**src/rtl/joypad_pkg.sv**
```systemverilog
// rtl/joypad_pkg.sv - shared constants and types for the joypad scanner
//
// Purpose: scan FSM state encoding, button bit positions within the
//          buttons vector, and the default timing parameters.
// Ports:   none (package).
package joypad_pkg;

  typedef enum logic [2:0] {
    IDLE,
    LATCH,
    CLK_LO,
    CLK_HI,
    DONE
  } scan_state_t;

  // Bit positions in the active-high buttons vector (4021 shift order).
  localparam int BTN_A      = 0;
  localparam int BTN_B      = 1;
  localparam int BTN_SELECT = 2;
  localparam int BTN_START  = 3;
  localparam int BTN_UP     = 4;
  localparam int BTN_DOWN   = 5;
  localparam int BTN_LEFT   = 6;
  localparam int BTN_RIGHT  = 7;

  localparam int DEFAULT_CLK_DIV     = 96;
  localparam int DEFAULT_SCAN_PERIOD = 357000;

endpackage

```
**src/rtl/joypad_shift_emu.sv**
```systemverilog
// rtl/joypad_shift_emu.sv - 4021-style parallel-load shift register facing the NES core
//
// Purpose: presents the committed button state to the core as the original
//          controller would: parallel load while strobe is high, shift right
//          on each falling edge of the core's controller clock, ones fill in.
// Ports:
//   clock, reset  system clock, synchronous active-high reset
//   buttons       active-high button state to load
//   nes_strobe    load enable from the core (load wins over shift)
//   nes_clock     shift clock from the core (same clock domain)
//   nes_data      active-high serial bit to the core (emu[0])
module joypad_shift_emu (
  input  logic       clock,
  input  logic       reset,
  input  logic [7:0] buttons,
  input  logic       nes_strobe,
  input  logic       nes_clock,
  output logic       nes_data
);

  logic [7:0] emu;
  logic       clock_prev;

  always_ff @(posedge clock) begin
    if (reset) begin
      emu        <= 8'h00;
      clock_prev <= 1'b0;
    end else begin
      clock_prev <= nes_clock;
      if (nes_strobe) begin
        emu <= buttons;
      end else if (clock_prev && !nes_clock) begin
        emu <= {1'b1, emu[7:1]};
      end
    end
  end

  assign nes_data = emu[0];

endmodule

```
**src/rtl/joypad_scanner.sv**
```systemverilog
// rtl/joypad_scanner.sv - periodic NES controller scanner with 4021 emulation toward the core
//
// Purpose: periodically latches and clocks out a physical NES pad, commits
//          the active-high button state, and re-serialises it to the core.
//          Optional macro JOYPAD_DEBOUNCE_EN: commit only when two
//          consecutive scans agree.
// Ports:
//   clock, reset   system clock, synchronous active-high reset
//   pad_data       async serial data from the pad, low = pressed
//   pad_latch      latch pulse to the pad
//   pad_clock      shift clock to the pad, idles high
//   buttons        committed active-high button state
//   buttons_valid  one-cycle pulse when buttons is updated
//   nes_strobe     controller strobe from the core
//   nes_clock      controller clock from the core
//   nes_data       serial button bit to the core
module joypad_scanner
  import joypad_pkg::*;
#(
  parameter int CLK_DIV     = DEFAULT_CLK_DIV,
  parameter int SCAN_PERIOD = DEFAULT_SCAN_PERIOD
) (
  input  logic       clock,
  input  logic       reset,
  input  logic       pad_data,
  output logic       pad_latch,
  output logic       pad_clock,
  output logic [7:0] buttons,
  output logic       buttons_valid,
  input  logic       nes_strobe,
  input  logic       nes_clock,
  output logic       nes_data
);

  localparam int DIV_W = $clog2(2 * CLK_DIV + 1);
  localparam int PER_W = $clog2(SCAN_PERIOD + 1);
  localparam logic [DIV_W-1:0] LATCH_LAST = DIV_W'(2 * CLK_DIV - 1);
  localparam logic [DIV_W-1:0] PHASE_LAST = DIV_W'(CLK_DIV - 1);
  localparam logic [PER_W-1:0] PER_LAST   = PER_W'(SCAN_PERIOD - 1);

  scan_state_t      state, state_nx;
  logic [DIV_W-1:0] div_cnt;
  logic [PER_W-1:0] per_cnt;
  logic [2:0]       bit_idx;
  logic [1:0]       sync;
  logic [7:0]       shift;
  // Set by reset so the first scan starts right away instead of waiting a period.
  logic             kick;
  logic             phase_end;
  logic             commit;
`ifdef JOYPAD_DEBOUNCE_EN
  logic [7:0]       prev_shift;
`endif

  always_comb begin
    state_nx  = state;
    phase_end = (div_cnt == PHASE_LAST);
    case (state)
      IDLE:    if (kick || per_cnt == PER_LAST) state_nx = LATCH;
      LATCH:   if (div_cnt == LATCH_LAST) state_nx = CLK_LO;
      CLK_LO:  if (phase_end) state_nx = CLK_HI;
      CLK_HI:  if (phase_end) state_nx = (bit_idx == 3'd7) ? DONE : CLK_LO;
      DONE:    state_nx = IDLE;
      default: state_nx = IDLE;
    endcase
  end

  // Commit on the edge into DONE so buttons and buttons_valid appear together
  // during the DONE cycle; shift[7] was captured a half-period earlier.
`ifdef JOYPAD_DEBOUNCE_EN
  assign commit = (state == CLK_HI) && (state_nx == DONE) && (shift == prev_shift);
`else
  assign commit = (state == CLK_HI) && (state_nx == DONE);
`endif

  always_ff @(posedge clock) begin
    if (reset) begin
      state         <= IDLE;
      div_cnt       <= '0;
      per_cnt       <= '0;
      bit_idx       <= 3'd0;
      sync          <= 2'b00;
      shift         <= 8'h00;
      kick          <= 1'b1;
      buttons       <= 8'h00;
      buttons_valid <= 1'b0;
      pad_latch     <= 1'b0;
      pad_clock     <= 1'b1;
`ifdef JOYPAD_DEBOUNCE_EN
      prev_shift    <= 8'h00;
`endif
    end else begin
      state <= state_nx;
      sync  <= {sync[0], pad_data};
      // Pad pins are registered from the next state so they are glitch-free
      // yet still coincide with the state they belong to.
      pad_latch <= (state_nx == LATCH);
      pad_clock <= (state_nx != CLK_LO);

      if (state == IDLE || state_nx != state) div_cnt <= '0;
      else                                    div_cnt <= div_cnt + 1'b1;

      if (state == IDLE && state_nx == LATCH) begin
        kick    <= 1'b0;
        per_cnt <= '0;
      end else if (per_cnt == PER_LAST) begin
        per_cnt <= '0;
      end else begin
        per_cnt <= per_cnt + 1'b1;
      end

      if (state == LATCH)                 bit_idx <= 3'd0;
      else if (state == CLK_HI && phase_end) bit_idx <= bit_idx + 1'b1;

      if (state == CLK_LO && phase_end) shift[bit_idx] <= sync[1];

      buttons_valid <= commit;
      if (commit) buttons <= ~shift;
`ifdef JOYPAD_DEBOUNCE_EN
      if (state == CLK_HI && state_nx == DONE) prev_shift <= shift;
`endif
    end
  end

  joypad_shift_emu u_emu (
    .clock      (clock),
    .reset      (reset),
    .buttons    (buttons),
    .nes_strobe (nes_strobe),
    .nes_clock  (nes_clock),
    .nes_data   (nes_data)
  );

endmodule

```
**config.mk**
```make
export PLATFORM = asap7
export DESIGN_NAME = joypad_scanner
export DESIGN_NICKNAME = d
export VERILOG_FILES = /design/src/rtl/joypad_pkg.sv /design/src/rtl/joypad_shift_emu.sv /design/src/rtl/joypad_scanner.sv
export SDC_FILE = /design/constraint.sdc
export NUM_CORES = 1
export LEC_CHECK = 0
export BUFFER_PORTS_ARGS = -buffer_cell BUFx2_ASAP7_75t_R
export CAP_MARGIN = 5
export CORE_ASPECT_RATIO = 0.5
export CORE_MARGIN = 2
export CORE_UTILIZATION = 35
export CORNER = TC
export CTS_CLUSTER_DIAMETER = 20
export DETAILED_ROUTE_END_ITERATION = 8
export PLACE_DENSITY = 0.59
export SETUP_SLACK_MARGIN = 15.0
export SYNTH_ARGS = -nofsm -noshare
export SYNTH_HDL_FRONTEND = slang
export SYNTH_HIERARCHICAL = 1
export SYNTH_MINIMUM_KEEP_SIZE = 0
export SYNTH_SLANG_ARGS = --single-unit
```
**constraint.sdc**
```tcl
# times in ps, capacitances in fF
create_clock -name clock -period 366 [get_ports clock]
set_input_delay 36.6 -clock clock [delete_from_list [all_inputs] [get_ports clock]]
set_output_delay 36.6 -clock clock [all_outputs]
set_load 1 [all_outputs]
```
# After elaboration in Yosys (flattened, before gate mapping)
# Cells that the tools add are included.
dict set report word_totals {
  reg_bits 64
  out_inout_bits 12
  elab_cells 55
}
dict set report op_classes {
  n_addsub 3
  order_cmp 2
  n_eq_ne 11
  mux 11
  bitwise 1
  reduce_logical 14
}
# cell count
set op_table {}
lappend op_table {{19-bit by 1-bit adder with 19-bit output, second input constant} 1}
lappend op_table {{19-bit equality test, second input constant} 1}
lappend op_table {{8-bit two-way mux} 2}
lappend op_table {{3-bit two-way mux} 5}
lappend op_table {{3-bit case mux with 4 select lines} 1}
lappend op_table {{8-bit by 1-bit adder with 8-bit output, second input constant} 1}
lappend op_table {{8-bit bitwise mux} 1}
lappend op_table {{8-bit by 7-bit equality test with 1-bit output, second input constant} 1}
lappend op_table {{8-bit equality test, second input constant} 1}
lappend op_table {{8-bit inverter} 1}
lappend op_table {{3-bit by 1-bit equality test with 1-bit output, second input constant} 2}
lappend op_table {{3-bit by 2-bit equality test with 1-bit output, second input constant} 2}
lappend op_table {{3-bit equality test, second input constant} 2}
lappend op_table {{1-bit logical AND} 6}
lappend op_table {{3-bit by 4-bit less-than comparator with 1-bit output, second input constant} 1}
lappend op_table {{2-bit OR reduction} 2}
lappend op_table {{3-bit by 1-bit adder with 3-bit output, second input constant} 1}
lappend op_table {{1-bit demux with 3-bit select} 1}
lappend op_table {{3-bit by 1-bit >= comparator with 1-bit output, second input constant} 1}
lappend op_table {{3-bit zero test} 1}
lappend op_table {{3-bit by 2-bit inequality test with 1-bit output, second input constant} 1}
lappend op_table {{3-bit inequality test} 1}
lappend op_table {{3-bit OR reduction} 1}
lappend op_table {{1-bit logical OR} 2}
lappend op_table {{other kinds (3)} 3}

# Logic depth before layout (Yosys ltp)
# Gate-level depths: netlist (run 1).
dict set report depth {
  word_depth 7
  depth_mapped 8
  mapped_depth_nobuf 5
}

# Modules after synthesis
# Netlist (run 1), hierarchy kept.
# mod instances cells_per_inst area_each_um2 seq_area_each_um2
set by_module_without_submodules {}
lappend by_module_without_submodules {joypad_scanner 1 260 35.152 15.746}
lappend by_module_without_submodules {joypad_shift_emu 1 48 6.867 2.624}

# Worst setup path before layout (run 1)
# No wires, ideal clock.
dict set report synth_timing {
  kind {register to register}
  startpoint {reg div_cnt[0]}
  endpoint {reg buttons[6]}
  setup_time_ps 20.1
  arrival_time_ps 299.9
  t_required_ps 345.9
  path_slack_ps 46.0
  path_stages_with_launch 9
  synth_period_minus_slack_ps 320.0
  cell_sequence {DFFHQNx1 > OR5x1 > BUFx3 > OR5x1 > OR2x2 > BUFx6f > BUFx6f > NAND2x1 > OA211x2}
}
dict set report synth_between {
  elab_chain_len 5
  elab_cells_between_ends 8
  cone_classes {3 x eq/ne; 4 x mux; 1 x reduce/logical}
}
# item line_no
set synth_lines {}
lappend synth_lines {{start, declared} joypad_scanner.sv:42} ;# logic [DIV_W-1:0] div_cnt;
lappend synth_lines {{start signal, assigned} joypad_scanner.sv:101} ;# else div_cnt <= div_cnt + 1'b1;
lappend synth_lines {{8-bit by 7-bit equality test with 1-bit output or 8-bit equality test (tied branches)} {joypad_scanner.sv:57, joypad_scanner.sv:60}}
lappend synth_lines {{3-bit two-way mux (on tied branches)} {joypad_scanner.sv:62, joypad_scanner.sv:60, joypad_scanner.sv:61}}
lappend synth_lines {{3-bit case mux with 4 select lines (*)} joypad_scanner.sv:58} ;# case (state)
lappend synth_lines {{3-bit equality test (*)} joypad_scanner.sv:73} ;# assign commit = (state == CLK_HI) && (state_nx == DONE);
lappend synth_lines {{1-bit logical AND (*)} joypad_scanner.sv:73}
lappend synth_lines {{end signal, assigned} joypad_scanner.sv:118} ;# if (commit) buttons <= ~shift;
lappend synth_lines {{end, declared} joypad_scanner.sv:28} ;# output logic [7:0] buttons,
# Every way passes the cells marked *; elsewhere a longest branch is shown, timed or not.
# A chain may end at the register's enable or synchronous reset.

# Final worst setup path (run 1)
dict set report layout_timing {
  startpoint {reg per_cnt[1]}
  endpoint {reg per_cnt[16]}
}
dict set report layout_between {
  elab_chain_len 7
  elab_cells_between_ends 8
  cone_classes {1 x add/sub; 2 x eq/ne; 2 x mux; 3 x reduce/logical}
}
# item line_no
set layout_lines {}
lappend layout_lines {{start, declared} joypad_scanner.sv:43} ;# logic [PER_W-1:0] per_cnt;
lappend layout_lines {{start signal, assigned} joypad_scanner.sv:109} ;# per_cnt <= per_cnt + 1'b1;
lappend layout_lines {{19-bit equality test} {joypad_scanner.sv:59, joypad_scanner.sv:106}}
lappend layout_lines {{1-bit logical OR} joypad_scanner.sv:59} ;# IDLE: if (kick || per_cnt == PER_LAST) state_nx = LATCH;
lappend layout_lines {{3-bit two-way mux} joypad_scanner.sv:59}
lappend layout_lines {{3-bit case mux with 4 select lines} joypad_scanner.sv:58}
lappend layout_lines {{3-bit by 1-bit equality test with 1-bit output} joypad_scanner.sv:103} ;# if (state == IDLE && state_nx == LATCH) begin
lappend layout_lines {{1-bit logical AND} joypad_scanner.sv:103}
lappend layout_lines {{3-bit OR reduction (no line)} -}
# Several ways; a longest one is shown, not always the timed one.

==> results of run 1 <==
[cells in the mapped netlist]
| library cell | instances | area, um2 |
|---|---|---|
| AND2x2 | 16 | 1.40 |
| AND2x4 | 3 | 0.437 |
| AND3x1 | 19 | 1.66 |
| AND3x2 | 6 | 0.612 |
| AND4x1 | 1 | 0.102 |
| AO21x1 | 3 | 0.262 |
| AO22x1 | 1 | 0.131 |
| AO32x1 | 1 | 0.117 |
| AOI211x1 | 9 | 1.57 |
| AOI21x1 | 1 | 0.117 |
| BUFx12f | 1 | 0.262 |
| BUFx2 | 7 | 0.510 |
| BUFx3 | 1 | 0.0875 |
| BUFx6f | 5 | 0.729 |
| DFFHQNx1 | 63 | 18.4 |
| INVx1 | 34 | 1.49 |
| NAND2x1 | 34 | 2.97 |
| NAND3x1 | 1 | 0.160 |
| NOR2x1 | 3 | 0.262 |
| NOR2x2 | 1 | 0.146 |
| OA211x2 | 19 | 2.22 |
| OA21x2 | 14 | 1.43 |
| OAI21x1 | 9 | 1.05 |
| OR2x2 | 8 | 0.700 |
| OR3x1 | 17 | 1.49 |
| OR3x2 | 1 | 0.102 |
| OR4x1 | 15 | 1.53 |
| OR5x1 | 7 | 0.816 |
| XNOR2x2 | 3 | 0.481 |
| XOR2x2 | 5 | 0.802 |
[sequential cells by signal, summed over array words and instances, names as in the netlist, 2 cells and up]
register and cells:
div_cnt 8, bit_idx 3, per_cnt 19, u_emu/emu 8
state 2, shift 8, buttons 8, sync 2
[final timing paths]
kind | slack (ps) | from | endpoint | depth (start not counted)
setup / recovery | 37 | per_cnt[1] | per_cnt[16] | 6
hold reg to reg | 50 | sync[0] | sync[1] | 1
hold / removal | 3 | reset | sync[1] | 2
setup reg to reg | 37 | per_cnt[1] | per_cnt[16] | 6
[kinds of logic after synthesis]
group / after synthesis / share of synthesized area [%]
AOI/OAI and AO/OA: 57 / 16.4
xor gates and xnor gates: 8 / 3.05
buffers and inverters: 48 / 7.32
DFF: 63 / 43.7
and+or+nand+nor: 132 / 29.5
[metrics by stage]
stage	util [%]	total power [mW]	std cells	setup WS (ps)	instance area, um2
finish	40.1	0.444	391	36.8	46.6
global route	40.1	0.455	391	27.9	46.6
CTS	39.8	0.445	388	24.8	46.3
detailed placement	37.5	0.236	371	30.4	43.7
global placement	37.5	0.236	371	38.5	43.7
floorplan	-	0.235	308	46.0	42.0
[repair_timing]
item                                    CTS  global route
endpoints found under the hold margin     1             0
endpoints found under the setup margin    0             5
hold buffers                              1             0
setup buffers                             0             3
[worst max-delay path: cells and delay by family, from the launching register on]
| kind | cells | cell delay, ps |
|---|---|---|
| AND/OR/NAND/NOR | 4 | 177 |
| flip-flops | 1 | 65 |
| AO/OA/AOI/OAI | 1 | 51 |
| buffers and inverters | 1 | 31 |
[power groups by stage]
stage	sequential (mW)	combinational, mW	clock, mW
after detailed placement	0.216	0.0199	0
after global routing	0.208	0.0225	0.224
after CTS	0.208	0.0202	0.217
after floorplan	0.216	0.0193	0
final	0.208	0.0212	0.215
after global placement	0.216	0.0198	0
[final cells by class]
class,instances,share of cell area (%)
Inverter,34,3.19
Multi-Input combinational cell,197,44.1
Clock inverter,1,0.156
Tap cell,56,3.50
Clock buffer,15,5.41
Timing Repair Buffer,25,4.16
Sequential cell,63,39.4
[routing by layer]
layer	GRT usage, %	vias to the layer above
M7	0	-
M6	0	0
M5	1.40	0
M4	1.51	24
M3	6.71	71
M2	8.31	1431
M1	-	1108
==> impl_metrics.py, run 1 <==
metrics = {
    "cells_and_area": {
        "final_common_cell": "DFFHQNx1",
        "regArea_um2": 18.4,
        "final_nets": 335,
        "multi_input_area_um2": 20.6,
        "area_delta_synth_final_pct": 10.9,
        "layout-drive-gt1-share_pct": 34.9,
        "diodes": 0,
        "layout_common_cells": "DFFHQNx1, INVx1, NAND2x1",
        "fill_cells": 527,
    },
    "cts": {
        "clk_pin_slew_ps": 22,
        "cts_made_buffers": 9,
        "cts_tree": "built",
        "cts_buffer_depth": 2,
        "post_cts_resized": 0,
        "clock_latency_ps": 62,
        "clock-root-buffer": "BUFx4",
        "htreeDepth": 3,
        "cts_sinks": 63,
    },
    "critical_path": {
        "start_kind": "flop",
        "cp.required_ps": 424,
        "endpoint_kind": "flop",
        "crit_arrival_ps": 388,
        "path_class": "reg -> reg",
        "max_stage_delay_ps": 65,
        "cp_cell_sequence": "OR3x2 > OR5x1 > OR4x1 > OA211x2 > BUFx3 > AND2x4",
        "worstPathMaxFanout": 11,
        "cpMaxStageDelayCell": "DFFHQNx1",
    },
    "routing": {
        "wl_m2_um": 298,
        "maxUsedRoutingLayer": "M5",
        "wirelength_um": 656,
        "wl_per_cell_um": 1.68,
        "via_per_inst": 6.74,
        "num_vias": 2634,
        "wl_m4_um": 28,
        "postRouteAntennaNets": 0,
        "wl_m3_um": 309,
        "drt_pass1_iterations": 4,
        "drtIter0Drc": 90,
        "drc": 0,
    },
    "die": {
        "core-area_um2": 116,
        "io_pins": 17,
        "rows": 28,
        "die_area_um2": 229,
        "die-height_um": 11.7,
        "start_util_pct": 36.1,
        "die_w_um": 19.5,
    },
    "pwr": {
        "peakVddDrop_v": 0.00278,
        "switching_power_mw": 0.0902,
        "pwr-share-comb_pct": 4.8,
        "clockPowerShare_pct": 48.4,
        "power.leakage_nw": 43.6,
        "p_int_mw": 0.354,
        "power_density_nw_per_um2": 9530,
        "swShare_pct": 20.3,
        "pwr-share-seq_pct": 46.8,
    },
    "placed_design": {
        "place.port_buffers": 16,
        "dp_hpwl_um": 471,
        "globalplace.congestion": 0.564,
    },
    "logic_synthesis": {
        "netlist_area_um2": 42.0,
        "synthDistinctLibCells": 30,
        "ys_warn_count": 33,
        "ys_ff_latch": 63,
        "ys_seq_area_share_pct": 43.7,
        "syn_inst": 308,
        "syn-num-nets": 313,
        "syn_area_per_cell_um2": 0.136,
    },
    "hold_path": {
        "hp-class": "in -> reg",
    },
    "timing": {
        "max_freq_mhz": 3040,
        "tns_ps": 0,
        "fin_crit_sh_pct": 89.9,
        "fin_skew_ps": 3.94,
        "min_period_ps": 329,
        "hold_viol_final": 0,
        "relSlewSlack_pct": 69.3,
        "tightest_slew_ps": 98.3,
        "drv_slew": 0,
        "rsz0062_at_grt": "no",
        "worst_hold_slack_ps": 3.21,
        "setup_viol": 0,
    },
    "grt": {
        "first_global_vias": 2514,
        "grt.total_usage_pct": 3.67,
        "grt_max_degree": 18,
        "grt_pass1_wl_um": 1120,
        "overflow": 0,
    },
    "status": {
        "status": "finished, final reports clean",
    },
    "flow_run": {
        "drv_cap": 0,
    },
}
(Power assumes the default switching activity.)
==> run 2, diff against run 1 <==
--- a/config.mk
+++ b/config.mk
@@ -7,7 +7,6 @@
 export LEC_CHECK = 0
 export BUFFER_PORTS_ARGS = -buffer_cell BUFx2_ASAP7_75t_R
 export CAP_MARGIN = 5
-export CORE_ASPECT_RATIO = 0.5
 export CORE_MARGIN = 2
 export CORE_UTILIZATION = 35
 export CORNER = TC
==> impl_metrics.py, run 2 (synthesis results as in run 1) <==
metrics = {
    "placed_design": {
        "globalplace.congestion": 0.517,
        "place.port_buffers": 16,
        "dp_hpwl_um": 465,
    },
    "routing": {
        "via_per_inst": 6.21,
        "drtIter0Drc": 70,
        "drt_pass1_iterations": 4,
        "wl_per_cell_um": 1.56,
        "wirelength_um": 642,
        "num_vias": 2551,
        "postRouteAntennaNets": 0,
        "drc": 0,
    },
    "critical_path": {
        "path_class": "reg -> reg",
        "crit_arrival_ps": 383,
        "start_kind": "flop",
        "cp-startpoint": "per_cnt[0]",
        "cp.required_ps": 421,
        "endpoint_kind": "flop",
        "worstPathMaxFanout": 11,
        "rr_startpoint": "per_cnt[0]",
    },
    "grt": {
        "grt.total_usage_pct": 3.68,
        "first_global_vias": 2430,
        "overflow": 0,
        "grt_max_degree": 18,
        "grt_pass1_wl_um": 1100,
    },
    "cells_and_area": {
        "area_delta_synth_final_pct": 10.9,
        "layout-drive-gt1-share_pct": 34.5,
        "regMostFlops": "per_cnt",
        "final_common_cell": "DFFHQNx1",
        "diodes": 0,
        "largest_reg_flops": 19,
        "layout_common_cells": "DFFHQNx1, INVx1, NAND2x1",
        "final_nets": 333,
        "fill_cells": 538,
    },
    "cts": {
        "cts_sinks": 63,
        "cts_buffer_depth": 2,
        "cts.hold.buffers_added": 2,
        "post_cts_resized": 0,
        "cts_made_buffers": 9,
        "clk_pin_slew_ps": 22,
        "postCtsSetupBuffers": 0,
        "cts_tree": "built",
        "htreeDepth": 3,
        "clock-root-buffer": "BUFx4",
        "clock_latency_ps": 62,
    },
    "flow_run": {
        "drv_cap": 0,
    },
    "timing": {
        "fin_crit_sh_pct": 89.5,
        "relSlewSlack_pct": 68.8,
        "tns_ps": 0,
        "max_freq_mhz": 3050,
        "min_period_ps": 328,
        "setup_viol": 0,
        "rsz0062_at_grt": "no",
        "drv_slew": 0,
        "hold_viol_final": 0,
        "tightest_slew_ps": 99.7,
        "fin_skew_ps": 4.06,
        "worst_hold_slack_ps": 7.69,
    },
    "die": {
        "rows": 39,
        "core-area_um2": 114,
        "io_pins": 17,
        "die-height_um": 15.0,
        "die_w_um": 15.0,
        "start_util_pct": 36.8,
        "die_area_um2": 224,
    },
    "pwr": {
        "peakVddDrop_v": 0.00380,
        "power_density_nw_per_um2": 8680,
        "power.leakage_nw": 42.6,
    },
    "status": {
        "status": "finished, final reports clean",
    },
    "hold_path": {
        "hp-class": "in -> reg",
        "hp-start": "pad_data",
    },
}
-- run 2: per-layer routing --
metal	routed length, um	track usage (%)	part of all wire (%)
M2	288	8.40	45
M6	0	0	0
M5	15	1.29	2.3
M7	0	0	0
M4	40	1.70	6.2
M3	298	6.69	46
-- run 2: final cells by class --
type / instances / area [um2] / area share, %
multi-input cells: 197 / 20.6 / 44.1
inverters: 34 / 1.49 / 3.19
flip-flops and latches: 63 / 18.4 / 39.4
well taps: 78 / 2.27 / 4.88
clock buffers: 16 / 2.08 / 4.47
repair buffers: 23 / 1.81 / 3.88
-- run 2: path summary, 6_finish.rpt --
path / end / slack, ps / depth (start not counted)
worst max-delay path: per_cnt[5] / 38 / 5
worst min-delay path: sync[0] / 8 / 3
worst max register to register: per_cnt[5] / 38 / 5
worst min register to register: sync[1] / 49 / 1
-- run 2: critical path: stages (launching register included) --
cell and delay (ps):
DFFHQNx1 69, OR3x2 43, OR5x1 47, OR4x1 50, OA211x2 61, OA211x2 49
-- run 2: stage by stage --
step | total power, mW | instances | setup WS, ps | cell area [um2] | util, %
after floorplan | 0.235 | 308 | 46.0 | 42.0 | -
after global placement | 0.236 | 393 | 51.4 | 44.4 | 38.8
after detailed placement | 0.236 | 393 | 44.8 | 44.4 | 38.8
after CTS | 0.408 | 411 | 37.9 | 46.6 | 40.8
after global routing | 0.416 | 411 | 28.8 | 46.6 | 40.8
final | 0.405 | 411 | 38.4 | 46.6 | 40.8
-- run 2: power breakdown --
group	switching [mW]	total (mW)	internal (mW)	leakage (nW)
combinational	0.0108	0.0197	0.00895	26.0
sequential	0.00272	0.209	0.206	13.8
clock	0.0701	0.176	0.106	2.75
total	0.0836	0.405	0.321	42.6
==> run 3, diff against run 2 <==
==> constraint.sdc (replaced) <==
# times in ps, capacitances in fF
create_clock -name clock -period 366 [get_ports clock]
set_input_delay 18.3 -clock clock [delete_from_list [all_inputs] [get_ports clock]]
set_output_delay 18.3 -clock clock [all_outputs]
set_load 1 [all_outputs]
==> impl_metrics.py, run 3 (synthesis results as in run 1) <==
metrics = {
    "flow_run": {
        "drv_cap": 0,
    },
    "die": {
        "die_area_um2": 224,
        "rows": 39,
        "io_pins": 17,
        "die_w_um": 15.0,
        "die-height_um": 15.0,
        "core-area_um2": 114,
        "start_util_pct": 36.8,
    },
    "cts": {
        "clock_latency_ps": 62,
        "clock-root-buffer": "BUFx4",
        "cts_sinks": 63,
        "cts_buffer_depth": 2,
        "cts_made_buffers": 9,
        "htreeDepth": 3,
        "clk_pin_slew_ps": 21,
        "cts_tree": "built",
    },
    "cells_and_area": {
        "layout-drive-gt1-share_pct": 35.1,
        "fill_cells": 563,
        "regMostFlops": "per_cnt",
        "largest_reg_flops": 19,
        "area_delta_synth_final_pct": 11.3,
        "final_common_cell": "DFFHQNx1",
        "diodes": 0,
        "instances_no_fill": 414,
        "final_nets": 336,
        "layout_common_cells": "DFFHQNx1, INVx1, NAND2x1",
    },
    "hold_path": {
        "hp-start": "pad_data",
        "min_to": "sync[0]",
        "min_path_cells": 4,
        "hp-class": "in -> reg",
    },
    "routing": {
        "wl_m4_um": 39,
        "drc": 0,
        "wl_m3_um": 313,
        "num_vias": 2606,
        "wl_m2_um": 288,
        "drt_pass1_iterations": 3,
        "wirelength_um": 652,
        "wl_per_cell_um": 1.57,
        "via_per_inst": 6.29,
        "postRouteAntennaNets": 0,
        "drtIter0Drc": 68,
    },
    "timing": {
        "fin_crit_sh_pct": 90.0,
        "drv_slew": 0,
        "hold_viol_final": 0,
        "tightest_slew_ps": 111,
        "relSlewSlack_pct": 65.2,
        "rsz0062_at_grt": "no",
        "fin_skew_ps": 3.63,
        "tns_ps": 0,
        "max_freq_mhz": 3040,
        "min_period_ps": 329,
        "setup_viol": 0,
    },
    "grt": {
        "first_global_vias": 2456,
        "grt_max_degree": 21,
        "grt_pass1_wl_um": 1110,
        "overflow": 0,
        "grt.total_usage_pct": 3.70,
    },
    "critical_path": {
        "path_buf_inv": 0,
        "cpMaxStageDelayCell": "DFFHQNx1",
        "rrSetupSlack_ps": 37,
        "endpoint_kind": "flop",
        "max_stage_delay_ps": 69,
        "rr_startpoint": "per_cnt[0]",
        "cp.required_ps": 422,
        "start_kind": "flop",
        "cp_cell_sequence": "OR3x2 > OR5x1 > OR4x1 > OA211x2 > OA211x2",
        "path_class": "reg -> reg",
        "path_delay_family": "simple AND/OR/NAND/NOR gates",
        "crit_arrival_ps": 386,
        "r2r-end": "per_cnt[5]",
        "rr_worst_depth": 5,
        "cpMostUsedCell": "OA211x2",
        "worstPathMaxFanout": 11,
    },
    "pwr": {
        "power_density_nw_per_um2": 8630,
        "power.leakage_nw": 42.6,
        "peakVddDrop_v": 0.00485,
        "power_mw": 0.404,
    },
    "placed_design": {
        "place.port_buffers": 16,
        "dp_cells": 392,
        "dp_hpwl_um": 461,
        "globalplace.congestion": 0.514,
    },
    "status": {
        "status": "finished, final reports clean",
    },
}
==> run 3: cell count changes in the layout (fill, tap and decap cells not counted), sizes merged <==
cell	before	now
BUF	39	42
==> run 3: layout make-up <==
class / count / area [um2] / area share (%)
Timing Repair Buffer: 26 / 2.01 / 4.30
Clock buffer: 16 / 2.04 / 4.37
Sequential cell: 63 / 18.4 / 39.3
Multi-Input combinational cell: 197 / 20.6 / 44.0
Inverter: 34 / 1.49 / 3.18
Tap cell: 78 / 2.27 / 4.86
==> run 3: worst max path at each step <==
stage | end | cells past startpoint | start
floorplan | buttons[6] | 8 | div_cnt[0]
finish | per_cnt[5] | 5 | per_cnt[0]
global placement | per_cnt[5] | 5 | per_cnt[0]
CTS | per_cnt[5] | 5 | per_cnt[0]
detailed placement | per_cnt[5] | 5 | per_cnt[0]
global route | per_cnt[5] | 5 | per_cnt[0]
==> run 3: repair_timing <==
action                     in CTS  in global routing
resized for setup               0                  0
setup buffers                   0                  0
hold endpoints to repair        6                  0
setup endpoints to repair       0                  0
hold buffers                    6                  0
==> run 3: worst min-delay path, delay by kind of cell <==
kind	cells	cell delay, ps
buf+inv	3	48
simple gates	1	17
==> run 3: layer usage <==
layer / part of all wire, % / track usage (%) / vias up
M2: 44 / 8.35 / 1404
M5: 1.5 / 0.938 / 0
M1: - / - / 1110
M4: 6.0 / 1.99 / 21
M3: 48 / 6.86 / 71
M7: 0 / 0 / -
M6: 0 / 0 / 0
==> run 3: stage by stage <==
step	util (%)	worst slack [ps]	cell area (um2)	hold WS, ps
6_report	40.9	36.6	46.8	6.54
5_1_grt	40.9	27.7	46.8	3.42
4_1_cts	40.9	37.4	46.8	5.22
3_5_place_dp	38.7	42.4	44.3	41.0
3_3_place_gp	38.7	51.0	44.3	41.0
2_1_floorplan	-	46.0	42.0	24.3
==> run 3: power by group <==
group	leakage (nW)	internal (mW)	switching, mW
registers	13.8	0.206	0.00273
logic	26.1	0.00929	0.0109
clock network	2.64	0.102	0.0730
total	42.6	0.317	0.0866
